**config.mk**
```make
export PLATFORM = asap7
export DESIGN_NAME = led_mode_sequencer
export DESIGN_NICKNAME = d
export VERILOG_FILES = /design/src/rtl/led_mode_sequencer.sv
export SDC_FILE = /design/constraint.sdc
export NUM_CORES = 1
export LEC_CHECK = 0
export BUFFER_PORTS_ARGS = -buffer_cell BUFx3_ASAP7_75t_R
export CAP_MARGIN = 20
export CORE_UTILIZATION = 25
export CORNER = WC
export CTS_BUF_LIST = BUFx8_ASAP7_75t_R
export DETAILED_ROUTE_END_ITERATION = 8
export GPL_TIMING_DRIVEN = 1
export SYNTH_ARGS = -nofsm -noshare
export SYNTH_HDL_FRONTEND = slang
export SYNTH_SLANG_ARGS = --single-unit
```
**constraint.sdc**
```tcl
# times in ps, capacitances in fF
create_clock -name clk -period 1447 [get_ports clk]
set_input_delay 289.4 -clock clk [delete_from_list [all_inputs] [get_ports clk]]
set_output_delay 289.4 -clock clk [all_outputs]
set_load 0.5 [all_outputs]
```
**src/rtl/led_mode_sequencer.sv**
```systemverilog
// 6-LED pattern sequencer with debounced mode/speed buttons and a speed-scaled step prescaler.
// Optional build macro LED_SEQ_PAUSE_EN: pressing both buttons toggles a pause that freezes the display.
module led_mode_sequencer #(
    parameter int unsigned STEP_CYCLES_BASE = 4500000,
    parameter int unsigned DEBOUNCE_CYCLES  = 270000
) (
    input  logic       clk,
    input  logic       reset,
    input  logic       btn_mode_n,
    input  logic       btn_speed_n,
    output logic [5:0] leds,
    output logic [1:0] mode,
    output logic [1:0] speed
);
    localparam int DW = $clog2(DEBOUNCE_CYCLES + 1);

    typedef enum logic [1:0] {RUN = 2'd0, BOUNCE = 2'd1, FILL = 2'd2, BLINK = 2'd3} mode_t;

    mode_t       mode_q;
    logic [2:0]  pos;
    logic        dir_up;
    logic [2:0]  k;
    logic        phase;
    logic [31:0] presc;
    logic [31:0] period;
    logic        tick;
    logic        paused;
    logic        act_mode;
    logic        act_speed;

    // Bit 0 = mode button, bit 1 = speed button; levels kept in raw polarity (1 = released)
    logic [1:0]    raw;
    logic [1:0]    sync_p0;
    logic [1:0]    sync_p1;
    logic [1:0]    accepted;
    logic [1:0]    accepted_last;
    logic [1:0]    fall;
    logic [1:0]    press;
    logic [DW-1:0] db_cnt [2];

    assign raw  = {btn_speed_n, btn_mode_n};
    assign fall = accepted_last & ~accepted;
    assign mode = mode_q;

    always_ff @(posedge clk) begin
        if (reset) begin
            sync_p0       <= 2'b11;
            sync_p1       <= 2'b11;
            accepted      <= 2'b11;
            accepted_last <= 2'b11;
            for (int i = 0; i < 2; i++) db_cnt[i] <= '0;
        end else begin
            sync_p0       <= raw;
            sync_p1       <= sync_p0;
            accepted_last <= accepted;
            for (int i = 0; i < 2; i++) begin
                if (sync_p1[i] == accepted[i]) begin
                    db_cnt[i] <= '0;
                end else if (db_cnt[i] == DW'(DEBOUNCE_CYCLES)) begin
                    accepted[i] <= sync_p1[i];
                    db_cnt[i]   <= '0;
                end else begin
                    db_cnt[i] <= db_cnt[i] + DW'(1);
                end
            end
        end
    end

`ifdef LED_SEQ_PAUSE_EN
    // A button newly accepted as pressed while the other is already held forms a chord
    logic [1:0] chord;
    assign chord = fall & {~accepted_last[0], ~accepted_last[1]};

    always_ff @(posedge clk) begin
        if (reset) begin
            paused <= 1'b0;
            press  <= 2'b00;
        end else begin
            if (|chord) paused <= ~paused;
            press <= fall & ~chord;
        end
    end
`else
    assign paused = 1'b0;

    always_ff @(posedge clk) begin
        if (reset) press <= 2'b00;
        else       press <= fall;
    end
`endif

    assign act_mode  = press[0] & ~paused;
    assign act_speed = press[1] & ~paused;
    assign period    = 32'(STEP_CYCLES_BASE) << speed;
    assign tick      = (presc == period - 32'd1) && !paused;

    always_ff @(posedge clk) begin
        if (reset) begin
            mode_q <= RUN;
            speed  <= 2'd0;
            presc  <= '0;
            pos    <= 3'd0;
            dir_up <= 1'b1;
            k      <= 3'd0;
            phase  <= 1'b0;
        end else begin
            if (act_mode || act_speed || tick) presc <= '0;
            else if (!paused)                  presc <= presc + 32'd1;

            if (act_speed) speed <= speed + 2'd1;

            // A mode change restarts the pattern and swallows any tick in the same cycle
            if (act_mode) begin
                mode_q <= mode_t'(mode_q + 2'd1);
                pos    <= 3'd0;
                dir_up <= 1'b1;
                k      <= 3'd0;
                phase  <= 1'b0;
            end else if (tick) begin
                case (mode_q)
                    RUN:    pos <= (pos == 3'd5) ? 3'd0 : pos + 3'd1;
                    BOUNCE: begin
                        if (dir_up) begin
                            if (pos == 3'd5) begin
                                pos    <= 3'd4;
                                dir_up <= 1'b0;
                            end else begin
                                pos <= pos + 3'd1;
                            end
                        end else begin
                            if (pos == 3'd0) begin
                                pos    <= 3'd1;
                                dir_up <= 1'b1;
                            end else begin
                                pos <= pos - 3'd1;
                            end
                        end
                    end
                    FILL:   k <= (k == 3'd6) ? 3'd0 : k + 3'd1;
                    BLINK:  phase <= ~phase;
                    default: ;
                endcase
            end
        end
    end

    always_comb begin
        logic [5:0] pattern;
        pattern = 6'b000000;
        case (mode_q)
            RUN, BOUNCE: pattern = 6'd1 << pos;
            FILL:        pattern = 6'((7'd1 << k) - 7'd1);
            BLINK:       pattern = phase ? 6'b000000 : 6'b111111;
            default:     pattern = 6'b000000;
        endcase
        leds = ~pattern;
    end
endmodule

```
## Yosys cells after proc, flatten, opt, wreduce, memory -nomap -nowiden

Memory sizes are Yosys's and may differ from the RTL's.
Cells that the tools add are included.

- Shift-type cells: 3
- Add/sub/neg operators: 10
- Bitwise logic cells: 12
- Equal/unequal tests: 10
- Reductions and logical operators: 14
- Mux-type cells: 41

Operators with widths:

| operator | number |
|---|---|
| 2-to-1 mux 19 bit | 6 |
| adder 19 x 1 -> 19 bit, second input constant | 2 |
| == test 19 bit, second input constant | 2 |
| adder 32 x 1 -> 32 bit, second input constant | 1 |
| == test 32 bit | 1 |
| left shift 23 x 2 -> 32 bit, first input constant | 1 |
| subtractor 32 x 1 -> 32 bit, second input constant | 1 |
| 2-to-1 mux 1 bit | 27 |
| one-hot mux 6 bit (3 select lines) | 1 |
| 2-to-1 mux 3 bit | 5 |
| AND reduction 2 bit | 6 |
| left shift 1 x 3 -> 6 bit, first input constant | 2 |
| adder 3 x 1 -> 3 bit, second input constant | 2 |
| == test 3 bit, second input constant | 2 |
| 2-to-1 mux 6 bit | 1 |
| NOT 6 bit | 1 |
| OR 1 bit | 6 |
| one-hot mux 3 bit (2 select lines) | 1 |
| OR reduction 2 bit | 3 |
| subtractor 6 x 1 -> 6 bit, second input constant | 1 |
| adder 2 x 1 -> 2 bit, second input constant | 2 |
| == test 2 bit, second input constant | 2 |
| logical NOT 3 bit | 1 |
| NOT 1 bit | 3 |
| other kinds (8) | 10 |

- Flip-flop bits (word level): 54
- Bits in writable memories: 38
- Logic and storage cells: 104
- Input bits: 4
- Memories: 1

Memory list:

| memory | depth | bits a word | read ports | clocked after memory_dff | wr ports | RTL line | RTL |
|---|---|---|---|---|---|---|---|
| db_cnt | 2 | 19 | 2 | 0 | 2 | 39 | `logic [DW-1:0] db_cnt [2];` |

## Longest topological paths before layout

Gate-level depths: netlist of the first run.
An unclocked memory read counts as a cell.

- Depth in word-level cells: 8
- Mapped depth: 9
- Gate-level depth less buffers: 6

## Worst setup path after synthesis of the first run

OpenSTA, ideal clock, no wires.

- Kind: reg2out
- Start point: register mode_q[1] (netlist: mode[1])
- End point: output port leds[0]
- Buffers on the path: 1
- Arrival time: 296.0 ps
- Slack: 861.6 ps
- Cell stages (with the launch flop): 6
- Cells stage by stage: DFFHQNx1 INVx1 NAND2x1 AO21x1 OA211x2 BUFx2

- Cells in the longest elaborated chain, start to end: 4
- Elaborated cells between the ends (all ways): 7
- Classes of those cells: eq/ne: 3; mux: 1; bitwise: 1; reduce/logical: 2

Ends and longest elaborated chain:

| item | RTL line | RTL |
|---|---|---|
| start: declaration | 19 | `mode_t mode_q;` |
| start signal: assignment | 114 | `mode_q <= mode_t'(mode_q + 2'd1);` |
| == test 2 x 1 -> 1 bit or logical NOT 2 bit (tied branches) | 150 | `case (mode_q)` |
| OR reduction 2 bit | 150 |  |
| one-hot mux 6 bit (3 select lines) (*) | 150 |  |
| NOT 6 bit (*) | 156 | `leds = ~pattern;` |
| end: declaration | 11 | `output logic [5:0] leds,` |

Mark *: on every way between the ends. The rest lies on a longest branch, timed or not.

## Worst setup path in the final report of the first run

- Start point: register mode_q[1] (netlist: mode[1])
- End point: output port leds[4]

The elaborated chain is that of the path after synthesis.

==> results.yml, run 1 <==
global_route:
  grt_pass1_vias: 3866
  grt.total_usage: 0.0388
  grt_pass1_wl_mm: 1.77
  grt_overflow: 0
  grt_max_degree: 33
pwr:
  powerDensity_nw_per_um2: 1410
  cellLeakagePower_nw: 910
  peakVddDrop_mv: 0.499
  p_total_mw: 0.101
cts:
  h-tree-depth: 3
  cts_tree: "done"
  clock-sinks: 92
  clock_latency_ps: 78
  hold_buffers: 0
  cts_setup_buffers: 0
  ctsResizeCount: 0
  numCtsBuffers: 9
  clockBufferDepth: 2
  path_clk_slew_ps: 26
  cts_root_buffer: "BUFx8"
placement:
  routabilityCongestion: 0.555
  dp.final_hpwl_um: 744
  port_buffers: 13
  place_area_sq_um: 69.5
drt:
  wl_per_cell_um: 1.66
  routed_wl_mm: 1.05
  avgViaCountPerCell: 6.64
  drt-pass1-iter-count: 4
  drtAntennaViolNets: 0
  drc_errors: 0
  vias: 4200
  drtIter0Drc: 152
finish:
  multi_input_area_sq_um: 36.8
  layout.nets: 513
  fill_cells: 1176
  diodes: 0
  seq_area_sq_um: 26.8
  areaGrowthSynthToFinish_pct: 6.96
  final_cell_mix: "DFFHQNx1 (92), NAND2x1 (68), AND3x1 (64)"
  finish.utilization: 0.271
  final_cell_area_sq_um: 71.5
  final_common_cell: "DFFHQNx1"
  drive_gt1_frac: 0.240
setup_path:
  crit_family: "flip-flops"
  cp.required_ps: 1158
  cp-startpoint: "mode[1]"
  start_kind: "flop"
  reg2reg_from: "speed[0]"
  crit_type: "reg -> out"
  cp-end-kind: "output pin"
  crit_buf_inv: 2
  cpMaxStageDelayCell: "DFFHQNx1"
  max_stage_delay_ps: 152
  cp_data_arrival_time_ps: 470
  crit_chain: "INVx1 -> NAND2x1 -> AO21x1 -> OA222x2 -> BUFx3"
  worstPathMaxFanout: 15
logic_synthesis:
  ys_seq_elements: 92
  yosysWarningCount: 1
  synthCells: 509
  synth.avg_cell_area_sq_um: 0.131
  synth_comb_area_leader: "simple AND/OR/NAND/NOR gates"
  synth_xor_xnor_area_share: 0.0432
  synth_compound_area_frac: 0.121
  syn-num-nets: 513
  synthesis.area_sq_um: 66.8
  ys_types: 33
  yosys.area_share.simple: 0.386
  synthAdderAreaFrac: 0
  synth-seq-area-share: 0.401
floorplan:
  rows: 60
  die_h_um: 18.4
  start_util: 0.253
  die_area_sq_um: 337
  die_width_um: 18.4
  core_sq_um: 264
  top_level_ports: 14
sta:
  period_minus_slack_ps: 759
  slew_headroom: 0.380
  max_freq_mhz: 1320
  rsz0062_at_grt: "no"
  hold_viol_final: 0
  tns_ps: 0
  slew_viol_final: 0
  tightest_slew_ps: 198
  min_period_over_period: 0.525
  setup-violations-final: 0
  holdWs_ps: 68.5
  fin_skew_ps: 4.26
job:
  cap_violations: 0
outcome:
  outcome: "finished clean"
worst_hold_path:
  hp-class: "reg -> reg"
  holdCritStartpoint: "sync_p0[1]"
==> cells by family after synthesis <==
group	Yosys count
AND/OR/NAND/NOR	280
flip-flops	92
AO/OA/AOI/OAI	66
buffers and inverters	53
XOR/XNOR	18
==> Yosys cell counts <==
| cell type | count | area [sq um] |
|---|---|---|
| OAI21x1 | 14 | 1.63 |
| NOR3x1 | 1 | 0.160 |
| DFFHQNx1 | 92 | 26.8 |
| NAND2x1 | 68 | 5.95 |
| AOI21x1 | 4 | 0.467 |
| XOR2x2 | 15 | 2.41 |
| OR4x2 | 2 | 0.233 |
| OA22x2 | 1 | 0.146 |
| AND4x1 | 13 | 1.33 |
| NOR2x1 | 10 | 0.875 |
| NAND3x1 | 2 | 0.321 |
| AND5x1 | 8 | 0.933 |
| OA31x2 | 5 | 1.09 |
| OA222x2 | 2 | 0.350 |
| OA21x2 | 6 | 0.612 |
| AND3x1 | 64 | 5.60 |
| OR2x4 | 1 | 0.117 |
| OR5x2 | 1 | 0.131 |
| BUFx6f | 3 | 0.437 |
| AO32x1 | 3 | 0.350 |
| OR4x1 | 22 | 2.25 |
| BUFx2 | 21 | 1.53 |
| AO22x1 | 3 | 0.394 |
| AND2x2 | 30 | 2.62 |
| OA211x2 | 9 | 1.05 |
| OR5x1 | 7 | 0.816 |
| OR2x2 | 20 | 1.75 |
| AOI22x1 | 1 | 0.146 |
| OR3x1 | 31 | 2.71 |
| AO31x2 | 2 | 0.467 |
| AO21x1 | 16 | 1.40 |
| INVx1 | 29 | 1.27 |
| XNOR2x2 | 3 | 0.481 |
==> state kept, by name, indices dropped and copies added (netlist names), 2 cells and up <==
register	cells
k	3
sync_p1	2
accepted	2
sync_p0	2
db_cnt	38
presc	32
accepted_last	2
mode	2
pos	3
speed	2
press	2
==> cell type report <==
type | count | share of cell area
clock inverters | 6 | 0.00571
multi-input cells | 364 | 0.514
well taps | 120 | 0.0489
inverters | 29 | 0.0177
repair buffers | 13 | 0.0159
flip-flops and latches | 92 | 0.375
clock buffers | 9 | 0.0220
==> where the power goes <==
part           internal (mW)  total [mW]  switching [mW]
clock                 0.0177      0.0381          0.0203
sequential            0.0596      0.0602        0.000387
combinational       0.000801     0.00242        0.000981
==> worst paths after layout <==
check / end / slack (ps) / cells after the start
worst min-delay path: sync_p1[1] / 68 / 1
worst max register to register: presc[9] / 826 / 6
worst max-delay path: leds[4] / 688 / 5
worst min register to register: sync_p1[1] / 68 / 1
==> metrics by stage <==
| step | instances | setup WS, ps |
|---|---|---|
| finish | 633 | 688 |
| floorplan | 509 | 862 |
| global placement | 618 | 778 |
| detailed placement | 618 | 775 |
| global route | 633 | 665 |
| CTS | 633 | 687 |
==> worst register-to-register path, stage delays in order (launching register included) <==
cell,delay (ps)
DFFHQNx1,144
INVx1,74
AO32x1,65
AND4x1,41
NAND2x1,64
OA31x2,140
AND3x1,72
==> metal layers <==
layer,track usage,wire length [um],vias to the layer above
M3,0.0707,492,126
M2,0.0961,488,2264
M1,-,-,1795
M7,0,0,-
M6,0,0,0
M4,0.0160,58,15
M5,0.00795,12,0
No activity file was read; power rests on OpenSTA's default activity.
==> run 2, diff against run 1 <==
Clock period 1447 ps to 795 ps, I/O delays scaled along.
==> results.yml, run 2 (synthesis results as in run 1) <==
finish:
  reg_top3: "db_cnt: 38 flops, presc: 32 flops"
  layout.nets: 513
  largest_reg_flops: 38
  final_common_cell: "DFFHQNx1"
  largest_register: "db_cnt"
  fill_cells: 1122
  final_cell_area_sq_um: 72.0
  diodes: 0
  final_cell_mix: "DFFHQNx1 (92), NAND2x1 (68), AND3x1 (64)"
  areaGrowthSynthToFinish_pct: 7.70
  drive_gt1_frac: 0.245
placement:
  pre_cts_slack_ps: 197
  place_area_sq_um: 69.5
  dp.final_hpwl_um: 739
  routabilityCongestion: 0.557
  port_buffers: 13
pwr:
  swShare: 0.209
  switchingPower_mw: 0.0405
  p_total_mw: 0.194
  cellLeakagePower_nw: 920
  comb_power_share: 0.020
  p_seq_frac: 0.565
  intPower_mw: 0.152
  peakVddDrop_mv: 0.906
  powerDensity_nw_per_um2: 2690
  clockPowerShare: 0.415
cts:
  cts_root_buffer: "BUFx8"
  hold_buffers: 0
  clock-sinks: 92
  path_clk_slew_ps: 26
  cts_tree: "done"
  clock_latency_ps: 78
  h-tree-depth: 3
  numCtsBuffers: 9
  ctsResizeCount: 0
  cts_setup_buffers: 0
  clockBufferDepth: 2
floorplan:
  core_sq_um: 264
  die_area_sq_um: 337
  start_util: 0.253
  top_level_ports: 14
  die_width_um: 18.4
  die_h_um: 18.4
  rows: 60
sta:
  slew_headroom: 0.368
  hold_viol_final: 0
  period_minus_slack_ps: 643
  max_freq_mhz: 1550
  tns_ps: 0
  fin_skew_ps: 4.74
  rsz0062_at_grt: "no"
  tightest_slew_ps: 202
  slew_viol_final: 0
  layout_setup_ws_ps: 152
  setup-violations-final: 0
  min_period_over_period: 0.809
drt:
  drtAntennaViolNets: 0
  drtIter0Drc: 77
  wl_per_cell_um: 1.64
  avgViaCountPerCell: 6.65
  drt-pass1-iter-count: 4
  vias: 4217
  routed_wl_mm: 1.04
  drc_errors: 0
setup_path:
  cp-end-kind: "output pin"
  cp_data_arrival_time_ps: 484
  cp.required_ps: 636
  start_kind: "flop"
  crit_type: "reg -> out"
  worstPathMaxFanout: 15
outcome:
  outcome: "finished clean"
global_route:
  grt_max_degree: 33
  grt_pass1_wl_mm: 1.71
  grt.total_usage: 0.0374
  grt_pass1_vias: 3834
  grt_overflow: 0
worst_hold_path:
  hp-class: "reg -> reg"
job:
  cap_violations: 0
## run 2: cell types whose count changed in the layout (fill, tap and decap cells not counted)
cell and delta:
INVx6 +2, INVx4 -2, INVx1 -2, BUFx8 +3
## run 2: metal layers
| metal | vias to the layer above | wire [um] | GRT usage |
|---|---|---|---|
| M1 | 1796 | - | - |
| M2 | 2302 | 484 | 0.0916 |
| M3 | 104 | 482 | 0.0679 |
| M4 | 15 | 49 | 0.0136 |
| M5 | 0 | 25 | 0.0109 |
| M6 | 0 | 0 | 0 |
| M7 | - | 0 | 0 |
## run 2: worst paths after layout
check        startpoint         end  slack [ps]  cells after the start
min reg2reg  sync_p0[0]  sync_p1[0]          68                      1
min          sync_p0[0]  sync_p1[0]          68                      1
max reg2reg    speed[0]   presc[29]         189                      6
max             mode[1]     leds[4]         152                      5
## run 2: final cells by class
type	count	area [sq um]	area share
multi-input combinational	364	36.8	0.511
sequential	92	26.8	0.373
tap	120	3.50	0.0486
clock buffer	12	2.10	0.0292
inverter	29	1.27	0.0176
timing repair buffer	13	1.14	0.0158
clock inverter	4	0.379	0.00527
## run 2: power groups by stage
stage,Sequential [mW],Clock [mW],Combinational (mW)
finish,0.109,0.0803,0.00391
global route,0.109,0.0848,0.00415
CTS,0.109,0.0819,0.00397
detailed placement,0.113,0,0.00395
global placement,0.113,0,0.00398
floorplan,0.113,0,0.00358
## run 2: critical path: stages (launching register included)
cell and delay (ps):
DFFHQNx1 158, INVx1 84, NAND2x1 48, AO21x1 38, OA222x2 49, BUFx3 26
## run 2: per-stage QoR
| stage | hold WS (ps) | utilization | std cells |
|---|---|---|---|
| after floorplan | 67.4 | - | 509 |
| after global placement | 68.4 | 0.263 | 618 |
| after detailed placement | 67.8 | 0.263 | 618 |
| after CTS | 68.1 | 0.273 | 634 |
| after global routing | 72.0 | 0.273 | 634 |
| final | 68.3 | 0.273 | 634 |
